`src/rtl/dds_sweep_ctrl_if.sv`:
```
// Control/status bundle between the register block (master) and the DDS sweep sequencer (slave).
interface dds_sweep_ctrl_if #(
  parameter int FTW_W   = 32,
  parameter int DWELL_W = 16
);
  logic [FTW_W-1:0]   cfg_start_ftw;
  logic [FTW_W-1:0]   cfg_stop_ftw;
  logic [FTW_W-1:0]   cfg_step_ftw;
  logic [DWELL_W-1:0] cfg_dwell;
  logic [1:0]         cfg_mode;
  logic               start;
  logic               abort;
  logic [FTW_W-1:0]   ftw_out;
  logic               ftw_valid;
  logic               phase_clr;
  logic               busy;
  logic               done;
  logic               err;

  modport master (
    output cfg_start_ftw, cfg_stop_ftw, cfg_step_ftw, cfg_dwell, cfg_mode, start, abort,
    input  ftw_out, ftw_valid, phase_clr, busy, done, err
  );

  modport slave (
    input  cfg_start_ftw, cfg_stop_ftw, cfg_step_ftw, cfg_dwell, cfg_mode, start, abort,
    output ftw_out, ftw_valid, phase_clr, busy, done, err
  );
endinterface

```
`src/rtl/dds_sweep_ctrl.sv`:
```
// Frequency-sweep sequencer: steps the DDS tuning word from start to stop with a fixed dwell,
// in single, sawtooth-repeat or triangle mode.
module dds_sweep_ctrl #(
  parameter int FTW_W   = 32,
  parameter int DWELL_W = 16
) (
  input  logic            CLK,
  input  logic            RST,
  dds_sweep_ctrl_if.slave bus
);

  typedef enum logic [1:0] {
    S_IDLE = 2'd0,
    S_RUN  = 2'd1,
    S_STEP = 2'd2
  } state_t;

  state_t             r_state;
  logic [FTW_W-1:0]   r_start;
  logic [FTW_W-1:0]   r_stop;
  logic [FTW_W-1:0]   r_step;
  logic [1:0]         r_mode;
  logic               r_single;
  logic [DWELL_W-1:0] r_reload;
  logic [DWELL_W-1:0] r_cnt;
  logic               r_dir_down;
  logic [FTW_W-1:0]   r_ftw;
  logic               r_valid;
  logic               r_pclr;
  logic               r_busy;
  logic               r_done;
  logic               r_err;

  logic [DWELL_W-1:0] w_dwell_eff;
  logic               w_dwell_is1;
  logic [DWELL_W-1:0] w_reload;
  logic               w_cfg_bad;
  logic [FTW_W:0]     w_up_sum;
  logic [FTW_W:0]     w_dn_diff;
  logic [FTW_W-1:0]   w_up_next;
  logic [FTW_W-1:0]   w_dn_next;
  logic [FTW_W-1:0]   w_step_ftw;
  logic               w_step_dir_down;
  logic               w_step_fin;

  // The STEP cycle is one of the D hold cycles, so RUN only covers the remaining D-1.
  assign w_dwell_eff = (bus.cfg_dwell == {DWELL_W{1'b0}}) ? {{(DWELL_W-1){1'b0}}, 1'b1} : bus.cfg_dwell;
  assign w_dwell_is1 = (w_dwell_eff == {{(DWELL_W-1){1'b0}}, 1'b1});
  assign w_reload    = w_dwell_eff - {{(DWELL_W-2){1'b0}}, 2'b10};
  assign w_cfg_bad   = (bus.cfg_step_ftw == {FTW_W{1'b0}}) || (bus.cfg_start_ftw > bus.cfg_stop_ftw);

  // Extra MSB catches carry/borrow so the word can never wrap outside [start, stop].
  assign w_up_sum  = {1'b0, r_ftw} + {1'b0, r_step};
  assign w_dn_diff = {1'b0, r_ftw} - {1'b0, r_step};
  assign w_up_next = (w_up_sum >= {1'b0, r_stop}) ? r_stop : w_up_sum[FTW_W-1:0];
  assign w_dn_next = (w_dn_diff[FTW_W] || (w_dn_diff[FTW_W-1:0] <= r_start)) ? r_start
                                                                             : w_dn_diff[FTW_W-1:0];

  // Next tuning word and direction at the end of the current dwell.
  always_comb begin
    w_step_ftw      = r_ftw;
    w_step_dir_down = r_dir_down;
    w_step_fin      = 1'b0;
    if (!r_dir_down) begin
      if (r_ftw == r_stop) begin
        case (r_mode)
          2'd1: begin
            w_step_ftw      = r_start;
            w_step_dir_down = 1'b0;
          end
          2'd2: begin
            w_step_ftw      = w_dn_next;
            w_step_dir_down = 1'b1;
          end
          default: begin
            w_step_fin = 1'b1;
          end
        endcase
      end else begin
        w_step_ftw      = w_up_next;
        w_step_dir_down = 1'b0;
      end
    end else begin
      if (r_ftw == r_start) begin
        w_step_ftw      = w_up_next;
        w_step_dir_down = 1'b0;
      end else begin
        w_step_ftw      = w_dn_next;
        w_step_dir_down = 1'b1;
      end
    end
  end

  // Sweep FSM with registered outputs; abort overrides everything except reset.
  always_ff @(posedge CLK) begin
    if (RST) begin
      r_state    <= S_IDLE;
      r_start    <= {FTW_W{1'b0}};
      r_stop     <= {FTW_W{1'b0}};
      r_step     <= {FTW_W{1'b0}};
      r_mode     <= 2'd0;
      r_single   <= 1'b0;
      r_reload   <= {DWELL_W{1'b0}};
      r_cnt      <= {DWELL_W{1'b0}};
      r_dir_down <= 1'b0;
      r_ftw      <= {FTW_W{1'b0}};
      r_valid    <= 1'b0;
      r_pclr     <= 1'b0;
      r_busy     <= 1'b0;
      r_done     <= 1'b0;
      r_err      <= 1'b0;
    end else begin
      r_valid <= 1'b0;
      r_pclr  <= 1'b0;
      r_done  <= 1'b0;
      r_err   <= 1'b0;
      if (bus.abort) begin
        r_state <= S_IDLE;
        r_busy  <= 1'b0;
        r_cnt   <= {DWELL_W{1'b0}};
      end else begin
        case (r_state)
          S_IDLE: begin
            if (bus.start) begin
              if (w_cfg_bad) begin
                r_err <= 1'b1;
              end else begin
                r_start    <= bus.cfg_start_ftw;
                r_stop     <= bus.cfg_stop_ftw;
                r_step     <= bus.cfg_step_ftw;
                r_mode     <= (bus.cfg_mode == 2'd3) ? 2'd0 : bus.cfg_mode;
                r_single   <= w_dwell_is1;
                r_reload   <= w_reload;
                r_dir_down <= 1'b0;
                r_ftw      <= bus.cfg_start_ftw;
                r_valid    <= 1'b1;
                r_pclr     <= 1'b1;
                r_busy     <= 1'b1;
                if (w_dwell_is1) begin
                  r_state <= S_STEP;
                end else begin
                  r_state <= S_RUN;
                  r_cnt   <= w_reload;
                end
              end
            end else begin
              r_state <= S_IDLE;
            end
          end
          S_RUN: begin
            if (r_cnt == {DWELL_W{1'b0}}) begin
              r_state <= S_STEP;
            end else begin
              r_cnt <= r_cnt - {{(DWELL_W-1){1'b0}}, 1'b1};
            end
          end
          S_STEP: begin
            if (w_step_fin) begin
              r_state <= S_IDLE;
              r_done  <= 1'b1;
              r_busy  <= 1'b0;
            end else begin
              r_ftw      <= w_step_ftw;
              r_dir_down <= w_step_dir_down;
              r_valid    <= 1'b1;
              if (r_single) begin
                r_state <= S_STEP;
              end else begin
                r_state <= S_RUN;
                r_cnt   <= r_reload;
              end
            end
          end
          default: begin
            r_state <= S_IDLE;
            r_busy  <= 1'b0;
          end
        endcase
      end
    end
  end

  assign bus.ftw_out   = r_ftw;
  assign bus.ftw_valid = r_valid;
  assign bus.phase_clr = r_pclr;
  assign bus.busy      = r_busy;
  assign bus.done      = r_done;
  assign bus.err       = r_err;

endmodule

```
`src/flat_wrapper.sv`:
```
// flat-port wrapper written by rule: the top's interface ports become plain ports
module dds_sweep_ctrl_flat 
#(
  parameter int FTW_W   = 32,
  parameter int DWELL_W = 16
)
  (CLK, RST, bus_cfg_start_ftw, bus_cfg_stop_ftw, bus_cfg_step_ftw, bus_cfg_dwell, bus_cfg_mode, bus_start, bus_abort, bus_ftw_out, bus_ftw_valid, bus_phase_clr, bus_busy, bus_done, bus_err);
  dds_sweep_ctrl_if #(.FTW_W(FTW_W), .DWELL_W(DWELL_W)) bus_i ();
  input  logic CLK;
  input  logic RST;
  input wire logic [$bits(bus_i.cfg_start_ftw)-1:0] bus_cfg_start_ftw;
  input wire logic [$bits(bus_i.cfg_stop_ftw)-1:0] bus_cfg_stop_ftw;
  input wire logic [$bits(bus_i.cfg_step_ftw)-1:0] bus_cfg_step_ftw;
  input wire logic [$bits(bus_i.cfg_dwell)-1:0] bus_cfg_dwell;
  input wire logic [$bits(bus_i.cfg_mode)-1:0] bus_cfg_mode;
  input wire logic [$bits(bus_i.start)-1:0] bus_start;
  input wire logic [$bits(bus_i.abort)-1:0] bus_abort;
  output wire logic [$bits(bus_i.ftw_out)-1:0] bus_ftw_out;
  output wire logic [$bits(bus_i.ftw_valid)-1:0] bus_ftw_valid;
  output wire logic [$bits(bus_i.phase_clr)-1:0] bus_phase_clr;
  output wire logic [$bits(bus_i.busy)-1:0] bus_busy;
  output wire logic [$bits(bus_i.done)-1:0] bus_done;
  output wire logic [$bits(bus_i.err)-1:0] bus_err;
  assign bus_i.cfg_start_ftw = bus_cfg_start_ftw;
  assign bus_i.cfg_stop_ftw = bus_cfg_stop_ftw;
  assign bus_i.cfg_step_ftw = bus_cfg_step_ftw;
  assign bus_i.cfg_dwell = bus_cfg_dwell;
  assign bus_i.cfg_mode = bus_cfg_mode;
  assign bus_i.start = bus_start;
  assign bus_i.abort = bus_abort;
  assign bus_ftw_out = bus_i.ftw_out;
  assign bus_ftw_valid = bus_i.ftw_valid;
  assign bus_phase_clr = bus_i.phase_clr;
  assign bus_busy = bus_i.busy;
  assign bus_done = bus_i.done;
  assign bus_err = bus_i.err;
  dds_sweep_ctrl #(.FTW_W(FTW_W), .DWELL_W(DWELL_W)) u_core (.CLK(CLK), .RST(RST), .bus(bus_i));
endmodule
```
`config.mk`:
```
export PLATFORM = ihp-sg13g2
export DESIGN_NAME = dds_sweep_ctrl_flat
export DESIGN_NICKNAME = d
export VERILOG_FILES = /design/src/rtl/dds_sweep_ctrl_if.sv /design/src/rtl/dds_sweep_ctrl.sv /design/src/flat_wrapper.sv
export SDC_FILE = /design/constraint.sdc
export NUM_CORES = 1
export LEC_CHECK = 0
export BUFFER_PORTS_ARGS = -buffer_cell sg13g2_buf_2
export CORE_MARGIN = 18
export CORE_UTILIZATION = 55
export CTS_CLUSTER_DIAMETER = 30
export CTS_CLUSTER_SIZE = 4
export DETAILED_ROUTE_END_ITERATION = 6
export PLACE_DENSITY_LB_ADDON = 0.15
export SLEW_MARGIN = 30
export SYNTH_ARGS = -nofsm -noshare
export SYNTH_HDL_FRONTEND = slang
export SYNTH_SLANG_ARGS = --single-unit
```
`constraint.sdc`:
```
create_clock -name CLK -period 5.7 [get_ports CLK]
set_input_delay 0 -clock CLK [delete_from_list [all_inputs] [get_ports CLK]]
set_output_delay 0 -clock CLK [all_outputs]
set_load 0.1 [all_outputs]
```
# [Yosys cells after proc, flatten, opt, wreduce, memory -nomap -nowiden]
# Cells that the tools add are included.
[totals] wordCells=112 ramBits=0 latch_bits=0 out_inout_bits=37 in_bits=118 regBits=171 memories=0 romBits=0
[op_classes] reduce_logical=19 shifts=0 bitwise_logic=6 mul=0 n_mux=47 add_sub_neg=4 magnitude_cmp=3 div=0 eq_ne=18
[ops] operator="$mux W32" n=8
[ops] operator="$pmux W32 S2" n=2
[ops] operator="$mux W16" n=7
[ops] operator="$eq A32 B32 Y1" n=2
[ops] operator="$pmux W16 S3" n=1
[ops] operator="$add A32 B32 Y33" n=1
[ops] operator="$ge A33 B32 Y1" n=1
[ops] operator="$sub A32 B32 Y33" n=1
[ops] operator="$gt A32 B32 Y1" n=1
[ops] operator="$le A32 B32 Y1" n=1
[ops] operator="$logic_not A16 Y1" n=2
[ops] operator="$logic_not A32 Y1" n=1
[ops] operator="$mux W1" n=18
[ops] operator="$eq A16 B1 Y1 const B" n=1
[ops] operator="$sub A16 B1 Y16 const B" n=1
[ops] operator="$sub A16 B2 Y16 const B" n=1
[ops] operator="$mux W2" n=7
[ops] operator="$ne A2 B2 Y1 const B" n=6
[ops] operator="$reduce_and A4 Y1" n=2
[ops] operator="$reduce_and A7 Y1" n=1
[ops] operator="$eq A2 B2 Y1 const B" n=3
[ops] operator="$not A1 Y1" n=6
[ops] operator="$pmux W2 S3" n=1
[ops] operator="$reduce_and A6 Y1" n=1
[ops] operator="15 further kinds" n=21

# [Depth between registers and ports, before layout]
# Gate-level depths: netlist of run 1.
[logic_depth] depth_word=9 depth_mapped=29 depth_no_buf=17

# [Least setup slack after synthesis of run 1]
# Ideal clock, no wire load.
[synth_path] path_kind="flip-flop to flip-flop" start="register u_core.r_ftw[0], in the netlist u_core.bus.ftw_out[0]" end="register u_core.r_ftw[23], in the netlist u_core.bus.ftw_out[23]" setup_slack_ns=2.186 path_stages_with_launch=28 t_arrival_ns=3.395 synth_period_minus_slack_ns=3.514 n_path_buf=10 t_required_ns=5.581 setup_ns=0.119 cell_sequence="dfrbpq_1 > buf_1 > nor2b_2 > buf_8 > a21o_1 > buf_4 > a221oi_1 > buf_2 > o21ai_1 > buf_4 > a221oi_1 > nor4_1 > buf_4 > nor3_2 > mux2_1 > nor4_2 > nand4_1 > nor4_2 > a22oi_1 > a21o_1 > buf_4 > a21o_1 > buf_4 > buf_16 > buf_8 > a221oi_1 > o21ai_1 > a21o_1"
[synth_via] elab_chain_len=9 word_cells_on_any_way=20 classes_between="add/sub: 2; order compare: 2; eq/ne: 4; mux: 10; reduce/logical: 2"
[synth_rtl] item="from (decl)" line="dds_sweep_ctrl.sv:27" source="logic [FTW_W-1:0] r_ftw;"
[synth_rtl] item="from (signal assigned)" line="dds_sweep_ctrl.sv:106" source="r_ftw <= {FTW_W{1'b0}};"
[synth_rtl] item="from (signal assigned)" line="dds_sweep_ctrl.sv:135" source="r_ftw <= bus.cfg_start_ftw;"
[synth_rtl] item="from (signal assigned)" line="dds_sweep_ctrl.sv:163" source="r_ftw <= w_step_ftw;"
[synth_rtl] item="$sub A32 B32 Y33" line="dds_sweep_ctrl.sv:54" source="assign w_dn_diff = {1'b0, r_ftw} - {1'b0, r_step};"
[synth_rtl] item="$le A32 B32 Y1" line="dds_sweep_ctrl.sv:56" source="assign w_dn_next = (w_dn_diff[FTW_W] || (w_dn_diff[FTW_W-1:0] <= r_start)) ? r_start"
[synth_rtl] item="$logic_or A1 B1 Y1" line="dds_sweep_ctrl.sv:56"
[synth_rtl] item="$mux W32" line="dds_sweep_ctrl.sv:56"
[synth_rtl] item="$pmux W32 S2" line="dds_sweep_ctrl.sv:66" source="case (r_mode)"
[synth_rtl] item="$mux W32" line="dds_sweep_ctrl.sv:65" source="if (r_ftw == r_stop) begin"
[synth_rtl] item="$mux W32" line="dds_sweep_ctrl.sv:64" source="if (!r_dir_down) begin"
[synth_rtl] item="$mux W32" line="dds_sweep_ctrl.sv:158" source="if (w_step_fin) begin"
[synth_rtl] item="$pmux W32 S2" line="dds_sweep_ctrl.sv:122" source="case (r_state)"
# Parallel ways exist; a longest one is shown, timed or not. The select of a mux whose other input is x is not followed.
# A chain may end at the register's enable or synchronous reset.

# [Worst setup path after layout of run 1]
[layout_path] start="register u_core.r_ftw[7], in the netlist u_core.bus.ftw_out[7]" end="register u_core.r_ftw[2], in the netlist u_core.bus.ftw_out[2]"
# Same word-level chain as after synthesis.

==> results of run 1 <==
[per-layer routing]
layer	routed length (um)	GRT usage	part of all wire	vias up
Metal5	204	0	0.0022	-
Metal4	7660	0.0101	0.083	26
Metal3	40400	0.230	0.44	1109
Metal2	43800	0.350	0.48	9552
Metal1	-	-	-	10000
[worst max-delay path, stage by stage, from the launching register on]
cell and delay (ns):
dfrbpq_1 0.23, buf_1 0.21, xor2_1 0.34, nand4_1 0.25
a21o_1 0.16, a21oi_1 0.33, a221oi_1 0.32, xnor2_1 0.22
xnor2_1 0.14, o21ai_1 0.09, nor4_1 0.16, a22oi_1 0.16
a21oi_1 0.13, a22oi_1 0.12, or4_1 0.26, a221oi_1 0.35
nor2_2 0.23, buf_1 0.22, buf_1 0.23, mux2_2 0.20
a21o_1 0.12
[cell usage in the layout (no fill, tap or decap), types with 4 or more instances in the layout]
cell	n
nand2_1	338
nor2_1	257
a21oi_1	233
o21ai_1	191
buf_1	184
dfrbpq_1	171
tiehi	171
buf_2	154
inv_1	134
dlygate4sd3_1	130
xnor2_1	107
xor2_1	99
a221oi_1	90
nor3_1	89
a21o_1	85
nand2b_1	78
nor2b_1	77
nand3_1	60
nand4_1	59
nor4_1	55
and2_1	52
or2_1	38
a22oi_1	37
nand3b_1	35
buf_8	33
mux2_1	31
or3_1	26
mux2_2	16
buf_16	16
or4_1	14
and3_1	12
and4_1	11
nor2_2	9
or3_2	7
a21oi_2	6
nor4_2	6
or2_2	4
[metrics by stage]
| step | total power [uW] | hold slack (ns) | cell area, um2 | worst slack [ns] | utilization |
|---|---|---|---|---|---|
| after global routing | 4500 | 0.0623 | 38300 | 0.761 | 0.625 |
| after global placement | 2950 | 0.179 | 34600 | 1.41 | 0.565 |
| after floorplan | 2760 | 0.106 | 35500 | 2.19 | - |
| after CTS | 4300 | 0.0402 | 38300 | 1.23 | 0.625 |
| after detailed placement | 2980 | 0.181 | 34600 | 1.24 | 0.565 |
| final | 4340 | 0.0890 | 38300 | 1.10 | 0.625 |
[final timing paths]
path / from / end / slack (ns) / cells after the start
worst max-delay path: u_core.bus.ftw_out[7] / u_core.bus.ftw_out[2] / 1.10 / 20
worst min-delay path: RST / u_core.bus.ftw_out[3] / 0.09 / 4
worst max register to register: u_core.bus.ftw_out[7] / u_core.bus.ftw_out[2] / 1.10 / 20
worst min register to register: u_core.r_mode[0] / u_core.r_mode[0] / 0.29 / 2
[cell families after synthesis]
logic type	Yosys count
and+or+nand+nor	1239
AOI/OAI and AO/OA	642
buffers and inverters	470
xor gates and xnor gates	206
DFF	171
muxes	47
other	1
[power breakdown]
part	internal, uW	switching (uW)
sequential	1700	53.5
combinational	509	796
clock	840	439
[cells in the mapped netlist (60+ instances only)]
cell      number  area share
nand2_1      338       0.071
nor2_1       257       0.054
a21oi_1      233       0.062
buf_1        221       0.047
o21ai_1      191       0.051
dfrbpq_1     171        0.24
inv_1        123       0.020
xnor2_1      107       0.045
xor2_1        99       0.042
a221oi_1      90       0.038
nor3_1        89       0.024
a21o_1        85       0.031
nand2b_1      78       0.021
nor2b_1       77       0.020
nand3_1       60       0.016
[layout make-up]
class | instances | area [um2] | area share
Multi-Input combinational cell | 2134 | 21600 | 0.564
Sequential cell | 171 | 8380 | 0.219
Timing Repair Buffer | 468 | 4860 | 0.127
Clock buffer | 49 | 1500 | 0.0393
Tie cell | 171 | 1240 | 0.0324
Inverter | 123 | 670 | 0.0175
Clock inverter | 11 | 59.9 | 0.00156
[state kept, by name, indices dropped and copies added (netlist names)]
signal and cells:
u_core.bus.ftw_out 32, u_core.r_start 32, u_core.r_step 32, u_core.r_stop 32, u_core.r_cnt 16, u_core.r_reload 16
u_core.r_mode 2, u_core.r_state 2, u_core.bus.busy 1, u_core.bus.done 1, u_core.bus.err 1, u_core.bus.ftw_valid 1
u_core.bus.phase_clr 1, u_core.r_dir_down 1, u_core.r_single 1
==> flow_summary.json, run 1 <==
{
  "synth_comb_area_leader": "simple AND/OR/NAND/NOR gates",
  "synthCells": 2776,
  "synth_mux_area_frac": 0.0257,
  "die_area_um2": 81700,
  "hpwlAfterDp_um": 74300,
  "num-fill-cells": 3404,
  "arrival_ns": 4.86,
  "synth-simple-area-share": 0.320,
  "area_growth_pct": 11.6,
  "ys_seq_elements": 171,
  "synth_compound_area_frac": 0.196,
  "cts_hold_buffers": 130,
  "grt_usage": 0.144,
  "layout-drive-gt1-share": 0.0841,
  "cts_buffer_depth": 3,
  "clk_pin_slew_worst_paths_ns": 0.03,
  "drv_fanout": 1,
  "tapCellCount": 0,
  "rows": 65,
  "hold_viol_final": 0,
  "path_class": "reg -> reg",
  "grt_pass1_vias": 19700,
  "finalSetupTns_ns": 0,
  "max_slew.worst_pin.slew_ns": 0.770,
  "nNetsFinal": 3236,
  "totalWireLength_um": 92100,
  "grt_pass1_wl_um": 137000,
  "status": "complete, but fails checks",
  "initial_core_util": 0.561,
  "grt_setup_unrepaired": "false",
  "drt_pass1_iterations": 5,
  "grt_max_degree": 17,
  "finalSetupViolCount": 0,
  "slew_viol_final": 0,
  "gp_congestion": 0.546,
  "diodes": 0,
  "cts_tree": "built",
  "required_ns": 5.97,
  "ys_types": 43,
  "final_antenna_net_count": 0,
  "instances_no_fill": 3127,
  "end_kind": "flop",
  "min_period_ns": 4.60,
  "die_w_um": 286,
  "root_buffer": "buf_8",
  "cts_buffers": 49,
  "skew_ns": 0.00835,
  "syn_avg_cell_area_um2": 12.4,
  "cts_setup_buffers": 0,
  "core_area_um2": 61200,
  "ir_worst_vdd_uv": 2700,
  "cts_max_level": 5,
  "numClockSinks": 171,
  "period_share": 0.806,
  "synthesis.yosys.warnings": 1,
  "via_per_inst": 6.63,
  "violations": "fanout limit",
  "critPathLaunchType": "flop",
  "cp_max_fo": 8,
  "io_pins": 155,
  "p_leak_uw": 1.61,
  "die_y_um": 286,
  "synthFlopType": "dfrbpq_1",
  "powerDensity_nw_per_um2": 113,
  "relSlewSlack": 0.693,
  "dp_cells": 2937,
  "portBuffers": 154,
  "fmax_mhz": 218,
  "yosysSeqAreaShare": 0.244,
  "synth-xor-area-share": 0.0871,
  "gr-total-overflow": 0,
  "wire_per_inst_um": 29.5,
  "dr_total_vias": 20700,
  "dr.first_iter.drc_count": 1558,
  "antenna_found_initial": 0,
  "maxCapViolCount": 0,
  "hold_class": "in -> reg",
  "synth_area_um2": 34300,
  "clk_latency_ns": 0.39,
  "drc": 0,
  "cts-resized-gates": 0
}
(Power assumes the default switching activity.)
==> inputs of run 2 (changes only) <==
ABC_AREA = 1   (was not set)
clock period = 4.7 ns   (was 5.7 ns; I/O delays follow)
==> run 2 against run 1 <==
Net effect:
- the flow still finishes with violations (fanout limit)
- clock-buffer cell count unchanged
- die area down 16%
- synthesized cell count is 12% lower
- sequential cell count unchanged
- worst setup slack lost 0.54 ns
- combinational power rose by 8%
- sequential share of layout area rose by 3.3 points
- routed wire length shrank 20%
- synthesized area fell by 19%
- power grew 18%
- sequential power increased by 25%
- global-route usage decreased by 0.50 points
- critical endpoint is now u_core.bus.ftw_out[10]
- largest cell class unchanged
==> flow_summary.json, run 2 <==
{
  "hold_class": "in -> reg",
  "route.metal3.wl_um": 32400,
  "totalWireLength_um": 73700,
  "core_area_um2": 50200,
  "final_antenna_net_count": 0,
  "cts_buffers": 49,
  "ys_types": 34,
  "layout-drive-gt1-share": 0.125,
  "die_y_um": 261,
  "cp_slowest_cell": "dfrbpq_1",
  "antenna_found_initial": 0,
  "cp_max_fo": 8,
  "grt_pass1_vias": 16700,
  "grt_setup_unrepaired": "false",
  "drc": 0,
  "ir_worst_vdd_uv": 6180,
  "synthCells": 2448,
  "power_uw": 5130,
  "cpMostUsedCell": "nand2_2",
  "skew_ns": 0.0106,
  "critPathMaxStageDelay_ns": 0.29,
  "period_share": 0.879,
  "synth_area_um2": 28000,
  "portBuffers": 154,
  "hpwlAfterDp_um": 59000,
  "grt_usage": 0.139,
  "yosysSeqAreaShare": 0.300,
  "synthFlopType": "dfrbpq_1",
  "drv_fanout": 1,
  "grt_pass1_wl_um": 113000,
  "cts_setup_buffers": 0,
  "wl_metal4_um": 5740,
  "maxCapViolCount": 0,
  "path_class": "reg -> reg",
  "numClockSinks": 171,
  "cts_max_level": 5,
  "cts_buffer_depth": 3,
  "initial_core_util": 0.557,
  "grt_max_degree": 17,
  "synth.area.top_cells": "dfrbpq_1, nand2_1, a21oi_1, inv_1, nor2_1",
  "wl_metal2_um": 35300,
  "synth.top_cell.area_share": 0.300,
  "min_period_ns": 4.13,
  "wire_per_inst_um": 25.4,
  "gr-total-overflow": 0,
  "status": "complete, but fails checks",
  "fmax_mhz": 242,
  "syn_avg_cell_area_um2": 11.4,
  "critPathLaunchType": "flop",
  "clk_latency_ns": 0.38,
  "final_area_um2": 33200,
  "layout_commonest_cell": "nand2_1",
  "ys_seq_elements": 171,
  "final_util": 0.662,
  "hold-worst-slack_ns": 0.167,
  "relSlewSlack": 0.817,
  "io_pins": 155,
  "max_slew.worst_pin.slew_ns": 0.460,
  "finalSetupViolCount": 0,
  "synthesis.yosys.warnings": 1,
  "hold_viol_final": 0,
  "nNetsFinal": 3007,
  "slew_viol_final": 0,
  "p_leak_uw": 1.25,
  "layout_common_cells": "nand2_1, inv_1, a21oi_1",
  "tapCellCount": 0,
  "dr.first_iter.drc_count": 1077,
  "powerDensity_nw_per_um2": 154,
  "placed_area_um2": 29700,
  "end_kind": "flop",
  "rows": 59,
  "violations": "fanout limit",
  "diodes": 0,
  "gp_congestion": 0.535,
  "clk_pin_slew_worst_paths_ns": 0.03,
  "die_w_um": 261,
  "dr_total_vias": 17300,
  "yosys.area.top_type": "dfrbpq_1",
  "yosys-top-cells-count": "nand2_1, inv_1, a21oi_1, nor2_1, o21ai_1",
  "cts_tree": "built",
  "root_buffer": "buf_8",
  "drt_pass1_iterations": 5,
  "via_per_inst": 5.99,
  "arrival_ns": 4.38,
  "finalSetupTns_ns": 0,
  "die_area_um2": 68400,
  "area_growth_pct": 18.9,
  "post-synth-top-count-cell": "nand2_1",
  "required_ns": 4.95
}
-- run 2: worst max-delay path: cells and delay by family (launching register included) --
kind	cells	cell delay, ns
compound gates	1	0.05
simple gates	39	2.98
xor+xnor	1	0.24
buf+inv	2	0.45
flops	1	0.29
-- run 2: layout make-up --
class | count | area (um2)
multi-input cells | 1754 | 15900
repair buffers | 409 | 4360
tie cells | 171 | 1240
inverters | 333 | 1820
clock buffers | 49 | 1500
fillers | 2685 | 17000
flip-flops and latches | 171 | 8380
clock inverters | 11 | 59.9
-- run 2: metrics by stage --
step,setup slack (ns),instances
global route,0.167,2898
CTS,0.616,2898
global placement,0.761,2716
finish,0.568,2898
floorplan,1.27,2618
detailed placement,0.644,2716
-- run 2: per-layer routing --
metal | up-vias | part of all wire | global-route usage
Metal1 | 8677 | - | -
Metal2 | 7898 | 0.48 | 0.340
Metal3 | 759 | 0.44 | 0.219
Metal4 | 15 | 0.078 | 0.0111
Metal5 | - | 0.0029 | 0.000602
-- run 2: where the power goes --
part | switching, uW | internal (uW)
Clock | 512 | 1020
Combinational | 904 | 511
Sequential | 87.1 | 2090
Total | 1500 | 3620
-- run 2: path summary, 6_finish.rpt --
path,startpoint,end,slack [ns],depth (start not counted)
worst max-delay path,u_core.bus.ftw_out[3],u_core.bus.ftw_out[10],0.57,43
worst min-delay path,bus_cfg_dwell[1],u_core.r_reload[1],0.17,3
worst max register to register,u_core.bus.ftw_out[3],u_core.bus.ftw_out[10],0.57,43
worst min register to register,u_core.r_reload[9],u_core.r_reload[9],0.29,2
-- run 2: kinds of logic after synthesis --
| kind of cell | after synthesis | share of synthesized area |
|---|---|---|
| AND/OR/NAND/NOR | 1114 | 0.333 |
| flip-flops | 171 | 0.300 |
| AO/OA/AOI/OAI | 548 | 0.187 |
| XOR/XNOR | 92 | 0.0478 |
| other | 1 | 0.000260 |
| buffers and inverters | 522 | 0.132 |
-- run 2: repair_timing --
action	CTS	global route
endpoints found under the setup margin	0	0
hold buffers	122	0
endpoints found under the hold margin	166	0
resized for setup	0	0
==> inputs of run 3 (changes only) <==
CORE_ASPECT_RATIO = 0.5   (was not set)
PLACE_DENSITY = 0.85   (was not set)
PLACE_DENSITY_LB_ADDON = not set   (was 0.15)
==> run 3 against run 2 <==
Net effect:
- the flow still finishes with violations (fanout limit)
- utilization increased by 2.5 points
- final area increased by 1.9%
- hold slack got worse by 0.11 ns
- routed wire length increased by 1.4%
- sequential share of layout area decreased by 0.47 points
- clock-buffer cell count unchanged
- clock skew decreased by 0.0016 ns
- critical endpoint is now u_core.bus.ftw_out[17]
==> flow_summary.json, run 3 (synthesized netlist as in run 2, its figures left out) <==
{
  "cp_max_fo": 8,
  "hpwlAfterDp_um": 55700,
  "diodes": 0,
  "grt_setup_unrepaired": "false",
  "hold-worst-slack_ns": 0.0546,
  "final_antenna_net_count": 0,
  "layout_common_cells": "nand2_1, inv_1, a21oi_1",
  "arrival_ns": 4.46,
  "cts_tree": "built",
  "path_class": "reg -> reg",
  "crit_path_start": "u_core.bus.ftw_out[1]",
  "dr_total_vias": 17800,
  "cp_slowest_cell": "nor4_1",
  "cts_buffers": 49,
  "root_buffer": "buf_16",
  "hold_viol_final": 0,
  "gr-total-overflow": 0,
  "cts_max_level": 5,
  "cts_buffer_depth": 3,
  "numClockSinks": 171,
  "core_area_um2": 49300,
  "grt_usage": 0.137,
  "critPathTopFamily": "simple AND/OR/NAND/NOR gates",
  "die_area_um2": 69300,
  "critPathMaxStageDelay_ns": 0.42,
  "dr.first_iter.drc_count": 1526,
  "gp_congestion": 0.582,
  "ir_worst_vdd_uv": 3300,
  "rows": 41,
  "grt_pass1_vias": 16900,
  "period_share": 0.915,
  "route.metal3.wl_um": 31800,
  "via_per_inst": 6.17,
  "max_slew.worst_pin.slew_ns": 0.647,
  "critPathLaunchType": "flop",
  "wire_per_inst_um": 25.8,
  "wl_metal4_um": 6780,
  "cts-resized-gates": 0,
  "die_w_um": 355,
  "wl_metal2_um": 35300,
  "required_ns": 4.86,
  "status": "complete, but fails checks",
  "die_y_um": 195,
  "antenna_found_initial": 0,
  "end_kind": "flop",
  "layout-drive-gt1-share": 0.124,
  "tapCellCount": 0,
  "finalSetupTns_ns": 0,
  "grt_pass1_wl_um": 113000,
  "clk_latency_ns": 0.30,
  "slew_viol_final": 0,
  "powerDensity_nw_per_um2": 169,
  "initial_core_util": 0.567,
  "finalSetupViolCount": 0,
  "hold_class": "in -> reg",
  "p_leak_uw": 1.19,
  "portBuffers": 154,
  "relSlewSlack": 0.742,
  "min_period_ns": 4.30,
  "dr.max_layer_used": "Metal5",
  "layout_commonest_cell": "nand2_1",
  "num-fill-cells": 2446,
  "grt_max_degree": 17,
  "skew_ns": 0.00892,
  "cpMostUsedCell": "nand2_2",
  "drt_pass1_iterations": 7,
  "totalWireLength_um": 74700,
  "area_growth_pct": 21.1,
  "crit_buf_inv": 2,
  "drc": 0,
  "clk_pin_slew_worst_paths_ns": 0.02,
  "drv_fanout": 1,
  "io_pins": 155,
  "r2r_start": "u_core.bus.ftw_out[1]",
  "min_from": "bus_cfg_dwell[6]",
  "maxCapViolCount": 0,
  "violations": "fanout limit",
  "fmax_mhz": 233,
  "nNetsFinal": 3000
}
run 3: metal layers:
metal | up-vias | global-route usage
Metal1 | 8678 | -
Metal2 | 8117 | 0.334
Metal3 | 1008 | 0.214
Metal4 | 43 | 0.0106
Metal5 | - | 0.00361
run 3: report_power, final:
part	switching [uW]	internal, uW	total [uW]
Combinational	924	508	1430
Sequential	84.9	2100	2180
Clock	607	1520	2130
run 3: path summary, 6_finish.rpt:
kind	depth (start not counted)	slack (ns)	end
min	5	0.05	u_core.r_reload[6]
max reg2reg	39	0.40	u_core.bus.ftw_out[17]
max	39	0.40	u_core.bus.ftw_out[17]
min reg2reg	2	0.29	u_core.r_reload[7]
run 3: tightest hold or removal path, cell delays in order:
cell,delay (ns)
buf_2,0.06
o21ai_1,0.05
nand2b_1,0.06
o21ai_1,0.07
a21oi_1,0.04
run 3: repair_timing:
item	in CTS	in global routing
hold buffers	118	0
setup buffers	0	0
endpoints found under the hold margin	121	0
run 3: layout make-up:
class                           count  area [um2]  share of cell area
Multi-Input combinational cell   1754       15900               0.469
Sequential cell                   171        8380               0.247
Timing Repair Buffer              402        4270               0.126
Clock buffer                       49        2220              0.0656
Inverter                          333        1820              0.0537
Tie cell                          171        1240              0.0367
Clock inverter                     11        59.9             0.00177
run 3: through the flow:
step | cell area (um2) | cells | setup slack [ns] | total power (uW) | utilization
2_1_floorplan | 29200 | 2618 | 1.27 | 3270 | -
3_3_place_gp | 29700 | 2713 | 0.830 | 3460 | 0.601
3_5_place_dp | 29700 | 2713 | 0.688 | 3490 | 0.601
4_1_cts | 33900 | 2891 | 0.639 | 5670 | 0.687
5_1_grt | 33900 | 2891 | 0.144 | 5930 | 0.687
6_report | 33900 | 2891 | 0.399 | 5740 | 0.687
